--- src/rtl/s_fifo_pkg.sv ---
// s_fifo_pkg: default configuration of the single-clock FIFO.
//   DEF_FIFO_WIDTH / DEF_FIFO_DEPTH / DEF_FIFO_BITS / DEF_FIFO_HALF are the
//   default parameter values of s_fifo. DEF_FIFO_DEPTH must be a power of
//   two, DEF_FIFO_BITS = log2(DEF_FIFO_DEPTH), DEF_FIFO_HALF = DEPTH/2.
//   data_t / ptr_t / count_t are the word, pointer and occupancy types for
//   the default configuration.
package s_fifo_pkg;

    localparam int DEF_FIFO_WIDTH = 8;
    localparam int DEF_FIFO_DEPTH = 16;
    localparam int DEF_FIFO_BITS  = 4;
    localparam int DEF_FIFO_HALF  = 8;

    typedef logic [DEF_FIFO_WIDTH-1:0] data_t;
    typedef logic [DEF_FIFO_BITS-1:0]  ptr_t;
    // One bit wider than a pointer so that "full" (DEPTH) is representable.
    typedef logic [DEF_FIFO_BITS:0]    count_t;

endpackage

--- src/rtl/s_fifo_ram.sv ---
// s_fifo_ram: DEPTH x WIDTH register array, one synchronous write port and
// one synchronous (registered) read port.
//   clock    in  rising-edge clock
//   clr_n    in  asynchronous active-low reset; clears only the read register
//   wr_en    in  write enable: mem[wr_addr] <= wr_data
//   wr_addr  in  write address
//   wr_data  in  write data
//   rd_en    in  read enable: rd_data <= mem[rd_addr]
//   rd_addr  in  read address
//   rd_data  out registered read data; holds when rd_en is low
// The storage array itself is never reset.
module s_fifo_ram #(
    parameter int WIDTH = 8,
    parameter int DEPTH = 16,
    parameter int BITS  = 4
) (
    input  logic             clock,
    input  logic             clr_n,
    input  logic             wr_en,
    input  logic [BITS-1:0]  wr_addr,
    input  logic [WIDTH-1:0] wr_data,
    input  logic             rd_en,
    input  logic [BITS-1:0]  rd_addr,
    output logic [WIDTH-1:0] rd_data
);

    logic [WIDTH-1:0] mem [DEPTH];

    always_ff @(posedge clock) begin
        if (wr_en) begin
            mem[wr_addr] <= wr_data;
        end
    end

    always_ff @(posedge clock or negedge clr_n) begin
        if (!clr_n) begin
            rd_data <= '0;
        end else if (rd_en) begin
            rd_data <= mem[rd_addr];
        end
    end

endmodule

--- src/rtl/s_fifo.sv ---
// s_fifo: single-clock synchronous FIFO with active-low strobes, registered
// read data and occupancy/status outputs.
//   clock     in  rising-edge clock
//   clr_n     in  asynchronous active-low reset
//   data_in   in  write data, sampled when write_n=0
//   read_n    in  active-low read strobe
//   write_n   in  active-low write strobe
//   data_out  out registered read data (valid the cycle after a read accept)
//   full      out counter == FIFO_DEPTH
//   empty     out counter == 0
//   half      out counter >= FIFO_HALF
//   counter   out words stored, 0..FIFO_DEPTH
//   overflow  out (S_FIFO_ERR_FLAGS_EN only) one-cycle pulse: write while full
//   underflow out (S_FIFO_ERR_FLAGS_EN only) one-cycle pulse: read while empty
// Optional feature macro: S_FIFO_ERR_FLAGS_EN.
//
// Handshake: a write is accepted at a rising edge when write_n=0 and full=0;
// a read is accepted when read_n=0 and empty=0. There is no back-pressure
// beyond the flags: a strobe while full/empty is simply dropped.
module s_fifo
    import s_fifo_pkg::*;
#(
    parameter int FIFO_WIDTH = DEF_FIFO_WIDTH,
    parameter int FIFO_DEPTH = DEF_FIFO_DEPTH,
    parameter int FIFO_BITS  = DEF_FIFO_BITS,
    parameter int FIFO_HALF  = DEF_FIFO_HALF
) (
    input  logic                  clock,
    input  logic                  clr_n,
    input  logic [FIFO_WIDTH-1:0] data_in,
    input  logic                  read_n,
    input  logic                  write_n,
    output logic [FIFO_WIDTH-1:0] data_out,
    output logic                  full,
    output logic                  empty,
    output logic                  half,
`ifdef S_FIFO_ERR_FLAGS_EN
    output logic                  overflow,
    output logic                  underflow,
`endif
    output logic [FIFO_BITS:0]    counter
);

    localparam logic [FIFO_BITS:0] DEPTH_C = FIFO_DEPTH[FIFO_BITS:0];
    localparam logic [FIFO_BITS:0] HALF_C  = FIFO_HALF[FIFO_BITS:0];

    logic [FIFO_BITS-1:0] wr_ptr;
    logic [FIFO_BITS-1:0] rd_ptr;
    logic                 wr_en;
    logic                 rd_en;

    // Acceptance is gated by the flags of the current count, so a read on an
    // empty FIFO never sees the word being written in the same cycle.
    assign wr_en = !write_n && !full;
    assign rd_en = !read_n && !empty;

    assign empty = (counter == '0);
    assign full  = (counter == DEPTH_C);
    assign half  = (counter >= HALF_C);

    always_ff @(posedge clock or negedge clr_n) begin
        if (!clr_n) begin
            wr_ptr  <= '0;
            rd_ptr  <= '0;
            counter <= '0;
        end else begin
            // Pointers wrap naturally because FIFO_DEPTH is a power of two.
            if (wr_en) begin
                wr_ptr <= wr_ptr + 1'b1;
            end
            if (rd_en) begin
                rd_ptr <= rd_ptr + 1'b1;
            end
            case ({wr_en, rd_en})
                2'b10:   counter <= counter + 1'b1;
                2'b01:   counter <= counter - 1'b1;
                default: counter <= counter;
            endcase
        end
    end

`ifdef S_FIFO_ERR_FLAGS_EN
    always_ff @(posedge clock or negedge clr_n) begin
        if (!clr_n) begin
            overflow  <= 1'b0;
            underflow <= 1'b0;
        end else begin
            overflow  <= !write_n && full;
            underflow <= !read_n && empty;
        end
    end
`endif

    s_fifo_ram #(
        .WIDTH (FIFO_WIDTH),
        .DEPTH (FIFO_DEPTH),
        .BITS  (FIFO_BITS)
    ) u_ram (
        .clock   (clock),
        .clr_n   (clr_n),
        .wr_en   (wr_en),
        .wr_addr (wr_ptr),
        .wr_data (data_in),
        .rd_en   (rd_en),
        .rd_addr (rd_ptr),
        .rd_data (data_out)
    );

endmodule

--- config.mk ---
export PLATFORM = asap7
export DESIGN_NAME = s_fifo
export DESIGN_NICKNAME = d
export VERILOG_FILES = /design/src/rtl/s_fifo_pkg.sv /design/src/rtl/s_fifo_ram.sv /design/src/rtl/s_fifo.sv
export SDC_FILE = /design/constraint.sdc
export NUM_CORES = 1
export LEC_CHECK = 0
export BUFFER_PORTS_ARGS = -buffer_cell BUFx2_ASAP7_75t_R
export CAP_MARGIN = 10
export CORE_ASPECT_RATIO = 0.75
export CORE_UTILIZATION = 40
export CORNER = TC
export CTS_BUF_LIST = BUFx4_ASAP7_75t_R BUFx8_ASAP7_75t_R
export DETAILED_ROUTE_END_ITERATION = 8
export SYNTH_ARGS = -nofsm -noshare
export SYNTH_HDL_FRONTEND = slang
export SYNTH_SLANG_ARGS = --single-unit
--- constraint.sdc ---
# times in ps, capacitances in fF
create_clock -name clock -period 515 [get_ports clock]
set_clock_uncertainty 20 [all_clocks]
set_input_delay 25.75 -clock clock [delete_from_list [all_inputs] [get_ports clock]]
set_output_delay 25.75 -clock clock [all_outputs]
set_load 0.5 [all_outputs]
After elaboration in Yosys (flattened, before gate mapping)
Memory sizes are Yosys's and may differ from the RTL's. A register that Yosys moved wholly into a read port is not among the register bits.
Index checks and enable logic that the tools add are counted.
{"block": "totals", "register_bits": 13, "ramBits": 128, "inputBits": 12, "out_inout_bits": 16, "word_cells": 24, "n_memories": 1}
{"block": "op_classes", "n_addsub": 4, "n_lt_le_gt_ge": 1, "n_eq_ne": 3, "muxes": 3, "reduce_logical": 9}
{"memory": "u_ram.mem", "words": 16, "word_bits": 8, "rd": 1, "rd_ports_with_merged_regs": 1, "wr": 1, "line_no": "s_fifo_ram.sv:27", "text": "logic [WIDTH-1:0] mem [DEPTH];"}
{"cell": "5-bit one-hot mux with 2 select lines", "n": 1}
{"cell": "4-bit by 1-bit adder with 4-bit output (second input constant)", "n": 2}
{"cell": "5-bit by 1-bit adder with 5-bit output (second input constant)", "n": 1}
{"cell": "5-bit == test (second input constant)", "n": 1}
{"cell": "5-bit by 4-bit >= comparator with 1-bit output (second input constant)", "n": 1}
{"cell": "1-bit zero test", "n": 5}
{"cell": "5-bit zero test", "n": 1}
{"cell": "5-bit by 1-bit subtractor with 5-bit output (second input constant)", "n": 1}
{"cell": "2-bit by 1-bit == test with 1-bit output (second input constant)", "n": 1}
{"cell": "2-bit == test (second input constant)", "n": 1}
{"cell": "1-bit logical AND", "n": 2}
{"cell": "1-bit 2-to-1 mux", "n": 2}
{"cell": "2-bit nonzero test", "n": 1}

Depth between registers and ports, before layout
Gate-level depths: netlist (run 1).
{"block": "depth", "ltp_word": 5, "depth_mapped": 11, "ltp_nobuf": 10}

Cells and area by module
A second synthesis (run 1) with hierarchy kept.
{"block": "unflattened", "hier_cells": 772, "area_unflattened_um2": 101.725}
{"module": "s_fifo_ram", "n_inst": 1, "cells_each": 704, "area_per_inst_um2": 91.096, "seq_area_each_um2": 40.357}
{"module": "s_fifo", "n_inst": 1, "cells_each": 68, "area_per_inst_um2": 10.629, "seq_area_each_um2": 4.928}

Worst setup path after synthesis (run 1)
OpenSTA, ideal clock, no wires.
{"block": "synth_path", "kind": "reg-to-reg", "startpoint": "reg counter[3]", "endpoint": "reg counter[3]", "setup_ps": 18.9, "arrival_ps": 361.8, "required_ps": 476.1, "path_slack_ps": 114.2, "stages_incl_launch_ff": 12, "n_path_buf": 1, "period_less_slack_ps": 400.8, "cell_sequence": "DFFASRHQNx1 > AND4x2 > BUFx6f > NOR3x1 > OR2x2 > FAx1 > INVx1 > FAx1 > NOR2x1 > AO221x1 > OA21x2 > XNOR2x2"}
{"block": "synth_via", "elab_chain_cells": 5, "elab_cells_between_ends": 12, "cone_classes": "add/sub (2); eq/ne (3); mux (1); reduce/logical (6)"}
{"item": "from (decl)", "line_no": "s_fifo.sv:41", "text": "output logic [FIFO_BITS:0] counter"}
{"item": "from (signal assigned)", "line_no": "s_fifo.sv:75", "text": "2'b10: counter <= counter + 1'b1;"}
{"item": "from (signal assigned)", "line_no": "s_fifo.sv:76", "text": "2'b01: counter <= counter - 1'b1;"}
{"item": "from (signal assigned)", "line_no": "s_fifo.sv:77", "text": "default: counter <= counter;"}
{"item": "5-bit == test / 5-bit zero test (equally long branches)", "line_no": "s_fifo.sv:58, s_fifo.sv:57"}
{"item": "1-bit zero test, on equally long branches", "line_no": "s_fifo.sv:54, s_fifo.sv:55"}
{"item": "1-bit logical AND, on equally long branches", "line_no": "s_fifo.sv:54, s_fifo.sv:55"}
{"item": "2-bit by 1-bit == test with 1-bit output / 2-bit == test (equally long branches)", "line_no": "s_fifo.sv:74", "text": "case ({wr_en, rd_en})"}
{"item": "5-bit one-hot mux with 2 select lines / 2-bit nonzero test (equally long branches)"}
Several ways; a longest one is shown, not always the timed one.
A chain may end at the register's enable or synchronous reset.

Final worst setup path (run 1)
Ends and elaborated chain as after synthesis.

==> results.cfg, run 1 <==
[sta]
max_slew.worst_pin.slew_ps = 232
setup_tns_ps = 0
final_critical_period_ps = 429
setup_violation_total_in_the_final_timing_report = 0
final_hold_viol_count = 0
layout_worst_path_cycle_share_pct = 83.3
timing.max_slew.rel_slack_pct = 27.4
rsz0062_at_grt = no
maximum_achievable_frequency_ghz = 2.33
timing_max_transition_violations_final = 0

[route]
route.detailed.drc = 0
avgViaCountPerCell = 7.20
drt.antenna.violating_nets = 0
drt_wl_total_mm = 2.14
drt-wirelength-per-cell_um = 2.30
first_pass_iters = 3
dr_total_vias = 6700
routed-wl-m4_um = 173
wl_m3_um = 906
drt-initial-drc-count = 150
wl_m2_mm = 1.02

[worst_setup_path]
critPathLaunchType = flip-flop
worst_r2r_src = counter[3]$_DFFE_PN0P_
crit_slowest_cell = DFFASRHQNx1_ASAP7_75t_R
critical_path.n_buffers_inverters = 1
timing.critical_path.from = counter[3]$_DFFE_PN0P_
crit_fanout = 11
cpLargestDelayFamily = simple AND/OR/NAND/NOR gates
endpoint_kind = flip-flop
crit_path_cell_trace = AND4x2, NOR3x1, OR2x2, FAx1, INVx1, FAx1, NOR2x1, AO221x1, OA21x2, XNOR2x2
max_stage_delay_ps = 78
worstPathArrival_ps = 474
path_class = reg2reg
r2r_slack_ps = 86
worst_path_most_repeated_cell = FAx1_ASAP7_75t_R
worst-endpoint-required_ps = 560

[global_routing]
grt.total_usage_pct = 8.29
number_of_global_route_vias_before_repair = 5722
largest_net_degree_at_the_start_of_global_routing = 79
grt_remaining_overflow = 0
grt_pass1_wl_mm = 3.22

[min_path]
min-delay-start = write_n
tightest_hold_check_type = in2reg

[floorplanning]
std_cell_rows = 51
design.die.area_um2 = 325
floorplan.initialDensity_pct = 40.4
floorplan.io_pins = 28
die-height_um = 15.9
horizontal_die_dimension_um = 20.5
coreArea_um2 = 254

[logic_synthesis]
synth_top_flop_cell = DFFHQNx1_ASAP7_75t_R
post-synth-top-area-fraction_pct = 36.4
post_synth_num_cell_types = 32
syn_area_um2 = 103
postSynthRegisterBits = 149
netlist_top_cells_area = DFFHQNx1_ASAP7_75t_R, NOR2x1_ASAP7_75t_R, AO21x1_ASAP7_75t_R
synth_area_per_cell_um2 = 0.133
yosysWarningCount = 1
synth_sequential_area_ratio_pct = 44.1
synth_area_leader_cell = DFFHQNx1_ASAP7_75t_R
asyncSetResetFlopFracSynth_pct = 14.1
postSynthCellCount = 774

[pwr]
power.static_leakage_nw = 81.1
ir_drop_mv = 3.33
post-layout-total-power_mw = 1.91
total_power_per_unit_cell_area_mw_per_mm2 = 17300

[clock_tree]
cts_max_path_buffers = 2
cts_made_buffers = 17
worst_skew_pair.late_latency_ps = 80
cts_repair_resize_count = 0
cts_root_buf = BUFx4_ASAP7_75t_R
cts.htree.levels = 4
numClockSinks = 149
tritoncts = done
path_clk_slew_ps = 19

[placed_design]
place.gp.congestion = 0.541
dp.final_hpwl_mm = 1.29
place.port_buffers = 27

[layout]
antennaDiodeCount = 0
layout-drive-gt1-share_pct = 26.5
finalNetCount = 830
syn_to_final_growth_pct = 7.50

[outcome]
outcome = finished clean

[run]
max_cap_viol = 0
[registers in the layout, indices dropped and copies added (netlist names)]
name           flops
counter            5
rd_ptr             4
u_ram.mem        128
u_ram.rd_data      8
wr_ptr             4
[cells in the mapped netlist, drive strengths merged, types with 7 or more instances]
master     count
AO21         143
NOR2         130
DFFHQN       128
INV           69
BUF           62
NAND2         55
OA211         48
AND2          28
DFFASRHQN     21
OA21          13
AND3          10
AO221          9
AOI22          8
OR4            8
XNOR2          8
AND5           7
[layout by cell type, fill, tap and decap left out, drive strengths merged]
cell,instances
OR5,1
TIEHI,21
XNOR2,8
BUF,88
AO32,1
OR3,4
OR2,2
FA,2
AND3,10
AND5,7
DFFASRHQN,21
AO221,9
OA211,48
DFFHQN,128
NOR2,130
AOI22,8
AND4,6
AOI211,2
AOI21,3
INV,78
OA21,13
NAND2,55
AND2,28
NOR3,1
OR4,8
AO21,143
OAI21,4
[path summary, 6_finish.rpt]
| check | cells after the start | to |
|---|---|---|
| min in group asynchronous | 6 | counter[2]$_DFFE_PN0P_ |
| max in group asynchronous | 6 | u_ram.rd_data[1]$_DFFE_PN0P_ |
| worst max register to register | 10 | counter[3]$_DFFE_PN0P_ |
| worst min register to register | 2 | u_ram.mem[9][7]$_DFFE_PP_ |
| worst min-delay path | 5 | wr_ptr[3]$_DFFE_PN0P_ |
| worst max-delay path | 10 | counter[3]$_DFFE_PN0P_ |
[cells by family after synthesis]
family / Yosys count / synth area share, %
adders and majority gates: 2 / 0.398
other: 1 / 0.0426
xor gates and xnor gates: 8 / 1.25
and+or+nand+nor: 252 / 23.2
buffers and inverters: 131 / 8.22
DFF: 149 / 44.1
AOI/OAI and AO/OA: 231 / 22.8
[worst reg2reg max path, stage by stage, from the launching register on]
cell and delay, ps:
DFFASRHQNx1_ASAP7_75t_R 78, AND4x2_ASAP7_75t_R 63, NOR3x1_ASAP7_75t_R 31, OR2x2_ASAP7_75t_R 35
FAx1_ASAP7_75t_R 29, INVx1_ASAP7_75t_R 22, FAx1_ASAP7_75t_R 38, NOR2x1_ASAP7_75t_R 22
AO221x1_ASAP7_75t_R 31, OA21x2_ASAP7_75t_R 19, XNOR2x2_ASAP7_75t_R 28
[report_power, final]
group | switching, mW | total (mW) | leakage, nW | internal, mW
clock network | 0.128 | 0.271 | 5.68 | 0.143
logic | 0.382 | 0.819 | 42.2 | 0.437
registers | 0.143 | 0.816 | 33.2 | 0.674
total | 0.653 | 1.91 | 81.1 | 1.25
[layer usage]
layer	up-vias	share of wire (%)	track usage, %
M6	0	0	0
M3	315	42	14.1
M2	3709	48	22.8
M7	-	0	0
M4	39	8.1	2.16
M5	0	1.9	1.85
M1	2637	-	-
[metrics by stage]
step	cells	setup slack, ps	utilization, %	hold slack (ps)	instance area, µm²
3_3_place_gp	866	94.8	40.7	24.7	104
5_1_grt	931	69.6	43.4	4.04	110
4_1_cts	931	88.8	43.4	4.07	110
6_report	931	86.1	43.4	7.39	110
2_1_floorplan	794	114	-	-15.4	104
3_5_place_dp	866	92.3	40.7	25.6	104
[cell type report]
cell class | instances | area, µm²
inverters | 69 | 3.05
tie cells | 21 | 0.919
well taps | 102 | 2.97
clock buffers | 23 | 3.73
clock inverters | 9 | 0.642
multi-input cells | 493 | 48.9
flip-flops and latches | 149 | 45.3
fillers | 1317 | 144
repair buffers | 65 | 4.87
[repair_timing]
item                      4_1_cts  5_1_grt
setup buffers                   0        0
hold buffers                   33        0
hold endpoints to repair      159        0
(Power assumes the default switching activity.)
==> run 2, diff against run 1 <==
==> constraint.sdc (replaced) <==
# times in ps, capacitances in fF
create_clock -name clock -period 360 [get_ports clock]
set_clock_uncertainty 20 [all_clocks]
set_input_delay 18 -clock clock [delete_from_list [all_inputs] [get_ports clock]]
set_output_delay 18 -clock clock [all_outputs]
set_load 0.5 [all_outputs]
==> run 2 against run 1 <==
  * The flow now finishes with violations (setup timing)
  * Worst setup slack worse by 100 ps
  * Global-route usage down 0.17 points
  * Utilization up 0.70 points
  * Via count up 0.72%
  * Sequential share of layout area down 0.65 points
  * Critical path depth unchanged
  * Final area up 1.6%
  * Hold slack worse by 5.0 ps
  * Routed wire length down 2.4%
  * Clock power up 40%
  * Power up 44%
  * Flip-flop and latch count unchanged
==> results.cfg, run 2 (synthesized netlist as in run 1, its figures left out) <==
[clock_tree]
cts_repair_resize_count = 0
tritoncts = done
cts_max_path_buffers = 2
cts.htree.levels = 4
cts_root_buf = BUFx4_ASAP7_75t_R
worst_skew_pair.late_latency_ps = 80
cts_made_buffers = 17
numClockSinks = 149
path_clk_slew_ps = 19

[floorplanning]
die-height_um = 15.9
coreArea_um2 = 254
design.die.area_um2 = 325
std_cell_rows = 51
floorplan.initialDensity_pct = 40.4
floorplan.io_pins = 28
horizontal_die_dimension_um = 20.5

[worst_setup_path]
r2r_end = counter[3]$_DFFE_PN0P_
crit_slowest_cell = DFFASRHQNx1_ASAP7_75t_R
worst-endpoint-required_ps = 406
cpLargestDelayFamily = simple AND/OR/NAND/NOR gates
worstPathArrival_ps = 423
max_stage_delay_ps = 61
path_class = reg2reg
critPathLaunchType = flip-flop
crit_fanout = 4
r2r_cells = 10
critical_path.n_buffers_inverters = 1
worst_path_most_repeated_cell = FAx1_ASAP7_75t_R
endpoint_kind = flip-flop
worst_r2r_src = counter[3]$_DFFE_PN0P_
crit_path_cell_trace = AND4x2, NOR3x1, OR2x2, FAx1, INVx1, FAx1, NOR2x1, AO221x1, OA21x2, XNOR2x2
r2r_slack_ps = -17
timing.critical_path.from = counter[3]$_DFFE_PN0P_

[layout]
syn_to_final_growth_pct = 9.23
reg.largest.list = u_ram.mem (128), u_ram.rd_data (8), counter (5)
layout-drive-gt1-share_pct = 28.2
number_of_flip_flops_under_the_largest_register_name = 128
finalNetCount = 849
max_flop_register = u_ram.mem
antennaDiodeCount = 0
most-common-layout-cells = NOR2x1_ASAP7_75t_R, AO21x1_ASAP7_75t_R, DFFHQNx1_ASAP7_75t_R, INVx1_ASAP7_75t_R, NAND2x1_ASAP7_75t_R
layout_commonest_cell = NOR2x1_ASAP7_75t_R
instances_no_fill = 950
fillers = 1281
area_of_all_placed_cells_without_fillers_um2 = 112

[route]
route.detailed.drc = 0
first_pass_iters = 3
drt-initial-drc-count = 173
dr_total_vias = 6748
drt_wl_total_mm = 2.09
drt.antenna.violating_nets = 0
avgViaCountPerCell = 7.10
drt-wirelength-per-cell_um = 2.20

[sta]
timing_max_transition_violations_final = 0
maximum_achievable_frequency_ghz = 2.65
setup_tns_ps = -17.1
layout_worst_path_cycle_share_pct = 105
max_slew.worst_pin.slew_ps = 128
layout_setup_ws_ps = -17.1
final_hold_viol_count = 0
setup_violation_total_in_the_final_timing_report = 1
timing.max_slew.rel_slack_pct = 60.1
final_critical_period_ps = 377
rsz0062_at_grt = yes

[global_routing]
globalRoutem2Util_pct = 22.4
grtUsagem3_pct = 13.8
grt_remaining_overflow = 0
groute.layer.m4.usage_pct = 2.10
number_of_global_route_vias_before_repair = 5823
grt.total_usage_pct = 8.12
top_usage_layer = M2
largest_net_degree_at_the_start_of_global_routing = 79
grt_pass1_wl_mm = 3.19

[pwr]
total_switching_power_mw = 0.961
internal_power_mw = 1.79
sequentialPowerShare_pct = 41.6
power.switching_fraction_pct = 34.9
total_power_per_unit_cell_area_mw_per_mm2 = 24600
ir_drop_mv = 5.79
pwr-share-comb_pct = 44.7
post-layout-total-power_mw = 2.75
power.static_leakage_nw = 84.5
p_clk_share_pct = 13.8

[run]
max_cap_viol = 0

[outcome]
violations_in_the_final_reports = setup timing
outcome = complete, but fails checks

[placed_design]
dp.final_hpwl_mm = 1.35
place.port_buffers = 27
detailed_place.area_um2 = 106
worst_slack_placed_ps = -14.7
dp.cells = 892
place.gp.congestion = 0.557

[min_path]
min_delay_worst_endpoint = u_ram.mem[0][2]$_DFFE_PP_
holdPathStages = 4
tightest_hold_check_type = in2reg
min-delay-start = data_in[2]
-- run 2: layer usage --
metal | wire (µm) | share of wire [%] | vias to the layer above
M1 | - | - | 2674
M2 | 1010 | 48 | 3733
M3 | 877 | 42 | 304
M4 | 164 | 7.8 | 37
M5 | 36 | 1.7 | 0
M6 | 0 | 0 | 0
M7 | 0 | 0 | -
-- run 2: worst max-delay path by stage --
stage | end | slack (ps) | cells past startpoint
2_1_floorplan | counter[3]$_DFFE_PN0P_ | -41 | 11
3_3_place_gp | counter[3]$_DFFE_PN0P_ | -11 | 10
3_5_place_dp | counter[3]$_DFFE_PN0P_ | -15 | 10
4_1_cts | counter[3]$_DFFE_PN0P_ | -17 | 10
5_1_grt | counter[3]$_DFFE_PN0P_ | -30 | 10
6_report | counter[3]$_DFFE_PN0P_ | -17 | 10
-- run 2: cell type report --
| type | count | area [µm²] | share of cell area [%] |
|---|---|---|---|
| Clock buffer | 17 | 2.90 | 2.59 |
| Inverter | 69 | 3.05 | 2.72 |
| Clock inverter | 15 | 1.31 | 1.17 |
| Sequential cell | 149 | 45.3 | 40.4 |
| Timing Repair Buffer | 84 | 6.81 | 6.07 |
| Tie cell | 21 | 0.919 | 0.819 |
| Multi-Input combinational cell | 493 | 48.9 | 43.6 |
| Tap cell | 102 | 2.97 | 2.65 |
-- run 2: through the flow --
step | hold slack [ps] | utilization (%)
global placement | 17.1 | 41.7
floorplan | -23.2 | -
detailed placement | 18.2 | 41.7
finish | 2.35 | 44.1
CTS | 0.367 | 44.1
global route | 0.898 | 44.1
-- run 2: timing repair --
action                                  in CTS  in global routing
endpoints found under the setup margin       1                  1
setup buffers                                0                  0
endpoints found under the hold margin      160                  2
hold buffers                                25                  1
gates cloned                                 0                  0
-- run 2: worst register-to-register path, stage by stage (launching register included) --
cell,delay [ps]
DFFASRHQNx1_ASAP7_75t_R,61
AND4x2_ASAP7_75t_R,46
NOR3x1_ASAP7_75t_R,21
OR2x2_ASAP7_75t_R,30
FAx1_ASAP7_75t_R,26
INVx1_ASAP7_75t_R,22
FAx1_ASAP7_75t_R,37
NOR2x1_ASAP7_75t_R,21
AO221x1_ASAP7_75t_R,31
OA21x2_ASAP7_75t_R,19
XNOR2x2_ASAP7_75t_R,28
-- run 2: power by group through the flow --
stage,Clock [mW],Combinational [mW],Sequential [mW]
floorplan,0,1.07,1.15
global placement,0,1.22,1.16
detailed placement,0,1.22,1.16
CTS,0.382,1.23,1.15
global route,0.398,1.30,1.16
finish,0.379,1.23,1.14
==> run 3, diff against run 2 <==
--- a/config.mk
+++ b/config.mk
@@ -12,6 +12,7 @@
 export CORNER = TC
 export CTS_BUF_LIST = BUFx4_ASAP7_75t_R BUFx8_ASAP7_75t_R
 export DETAILED_ROUTE_END_ITERATION = 8
+export SETUP_SLACK_MARGIN = 30.0
 export SYNTH_ARGS = -nofsm -noshare
 export SYNTH_HDL_FRONTEND = slang
 export SYNTH_SLANG_ARGS = --single-unit
==> run 3 against run 2 <==
  * The flow still finishes with violations (setup timing)
  * Combinational power rose by 4%
  * Global-route usage grew 0.20 points
  * Count of clock-buffer cells in the layout is 10 higher
  * Die area is the same
  * Critical endpoint unchanged
==> results.cfg, run 3 (synthesized netlist as in run 1, its figures left out) <==
[layout]
most-common-layout-cells = AO21x1_ASAP7_75t_R, DFFHQNx1_ASAP7_75t_R, NOR2x1_ASAP7_75t_R, INVx1_ASAP7_75t_R
syn_to_final_growth_pct = 13.3
reg.largest.list = u_ram.mem (128), u_ram.rd_data (8), counter (5)
ff_latch_area_um2 = 45.3
fillers = 1350
number_of_flip_flops_under_the_largest_register_name = 128
finalNetCount = 875
multiInputGateArea_um2 = 49.3
layout_commonest_cell = AO21x1_ASAP7_75t_R
layout-drive-gt1-share_pct = 31.0
max_flop_register = u_ram.mem
antennaDiodeCount = 0

[global_routing]
largest_net_degree_at_the_start_of_global_routing = 79
grt_remaining_overflow = 0
grt_pass1_wl_mm = 3.26
number_of_global_route_vias_before_repair = 5909
grt.total_usage_pct = 8.32

[clock_tree]
cts_made_buffers = 17
worst_skew_pair.late_latency_ps = 83
numClockSinks = 149
cts_root_buf = BUFx4_ASAP7_75t_R
path_clk_slew_ps = 18
tritoncts = done
cts.htree.levels = 4
cts_max_path_buffers = 2

[worst_setup_path]
timing.critical_path.from = counter[2]$_DFFE_PN0P_
worst-endpoint-required_ps = 404
worstPathArrival_ps = 423
endpoint_kind = flip-flop
r2r_slack_ps = -19
path_class = reg2reg
worst_r2r_src = counter[2]$_DFFE_PN0P_
critPathLaunchType = flip-flop
crit_fanout = 3

[floorplanning]
design.die.area_um2 = 325
coreArea_um2 = 254
horizontal_die_dimension_um = 20.5
die-height_um = 15.9
floorplan.io_pins = 28
std_cell_rows = 51
floorplan.initialDensity_pct = 40.4

[sta]
max_slew.worst_pin.slew_ps = 107
final_hold_viol_count = 0
rsz0062_at_grt = yes
final_critical_period_ps = 379
setup_tns_ps = -19.1
setup_violation_total_in_the_final_timing_report = 1
timing.max_slew.rel_slack_pct = 66.5
timing_max_transition_violations_final = 0
layout_setup_ws_ps = -19.1
layout_worst_path_cycle_share_pct = 105
timing.hold.ws_ps = 2.74
maximum_achievable_frequency_ghz = 2.64

[route]
drt_wl_total_mm = 2.17
avgViaCountPerCell = 7.04
route.detailed.drc = 0
dr_total_vias = 6868
drt.antenna.violating_nets = 0
first_pass_iters = 4
drt-initial-drc-count = 191
drt-wirelength-per-cell_um = 2.22

[run]
max_cap_viol = 0

[pwr]
total_power_per_unit_cell_area_mw_per_mm2 = 24200
ir_drop_mv = 5.02
power.static_leakage_nw = 93.0

[min_path]
tightest_hold_check_type = in2reg
min-delay-start = data_in[3]

[outcome]
violations_in_the_final_reports = setup timing
outcome = complete, but fails checks

[placed_design]
place.gp.congestion = 0.575
place.port_buffers = 27
dp.final_hpwl_mm = 1.35
==> run 3: routing by layer <==
layer  routed length [µm]  share of wire (%)  vias up  GRT usage [%]
M1                      -                  -     2725              -
M2                   1040                 48     3815           23.3
M3                    915                 42      286           13.8
M4                    177                8.2       40           2.25
M5                     34                1.6        2           1.77
M6                      4               0.18        0              0
M7                      0                  0        -              0
==> run 3: final timing paths <==
path,end,cells past startpoint
max reg2reg,counter[3]$_DFFE_PN0P_,10
min in group asynchronous,counter[4]$_DFFE_PN0P_,6
max,counter[3]$_DFFE_PN0P_,10
max in group asynchronous,rd_ptr[3]$_DFFE_PN0P_,6
min reg2reg,u_ram.mem[9][7]$_DFFE_PP_,2
min,u_ram.mem[4][3]$_DFFE_PP_,4
==> run 3: through the flow <==
stage               setup WS (ps)  utilization, %  std cells  instance area [µm²]  power [mW]
global placement            -11.6            41.7        890                  106        2.38
global route                -33.0            45.7        976                  116        2.92
floorplan                   -38.7               -        794                  104        2.22
detailed placement          -17.4            41.7        890                  106        2.38
finish                      -19.1            45.7        976                  116        2.82
CTS                         -16.1            45.3        968                  115        2.80
==> run 3: area by class of cell <==
| type | count | share of cell area [%] |
|---|---|---|
| clock buffer | 27 | 3.56 |
| clock inverter | 5 | 0.276 |
| inverter | 69 | 2.62 |
| multi-input combinational | 493 | 42.4 |
| sequential | 149 | 38.9 |
| tap | 102 | 2.56 |
| tie | 21 | 0.790 |
| timing repair buffer | 110 | 8.86 |
==> run 3: timing repair <==
action | 4_1_cts | 5_1_grt
pin swaps | 8 | 1
hold endpoints to repair | 160 | 6
setup buffers | 20 | 4
gates resized for setup | 11 | 18
setup endpoints to repair | 59 | 117
gates cloned | 0 | 2
hold buffers | 26 | 2
==> run 3: worst max-delay path, stage by stage (launching register included) <==
cell and delay [ps]:
DFFASRHQNx1_ASAP7_75t_R 60, AND4x2_ASAP7_75t_R 47, NOR3x2_ASAP7_75t_R 20, OR2x2_ASAP7_75t_R 30, FAx1_ASAP7_75t_R 26, INVx1_ASAP7_75t_R 22, FAx1_ASAP7_75t_R 38, NOR2x1_ASAP7_75t_R 22
AO221x1_ASAP7_75t_R 32, OA21x2_ASAP7_75t_R 18, XNOR2x2_ASAP7_75t_R 28
==> run 3: where the power goes <==
group | internal [mW] | switching [mW] | total (mW) | leakage (nW)
Clock | 0.220 | 0.175 | 0.395 | 5.80
Combinational | 0.684 | 0.592 | 1.28 | 54.0
Sequential | 0.964 | 0.183 | 1.15 | 33.2
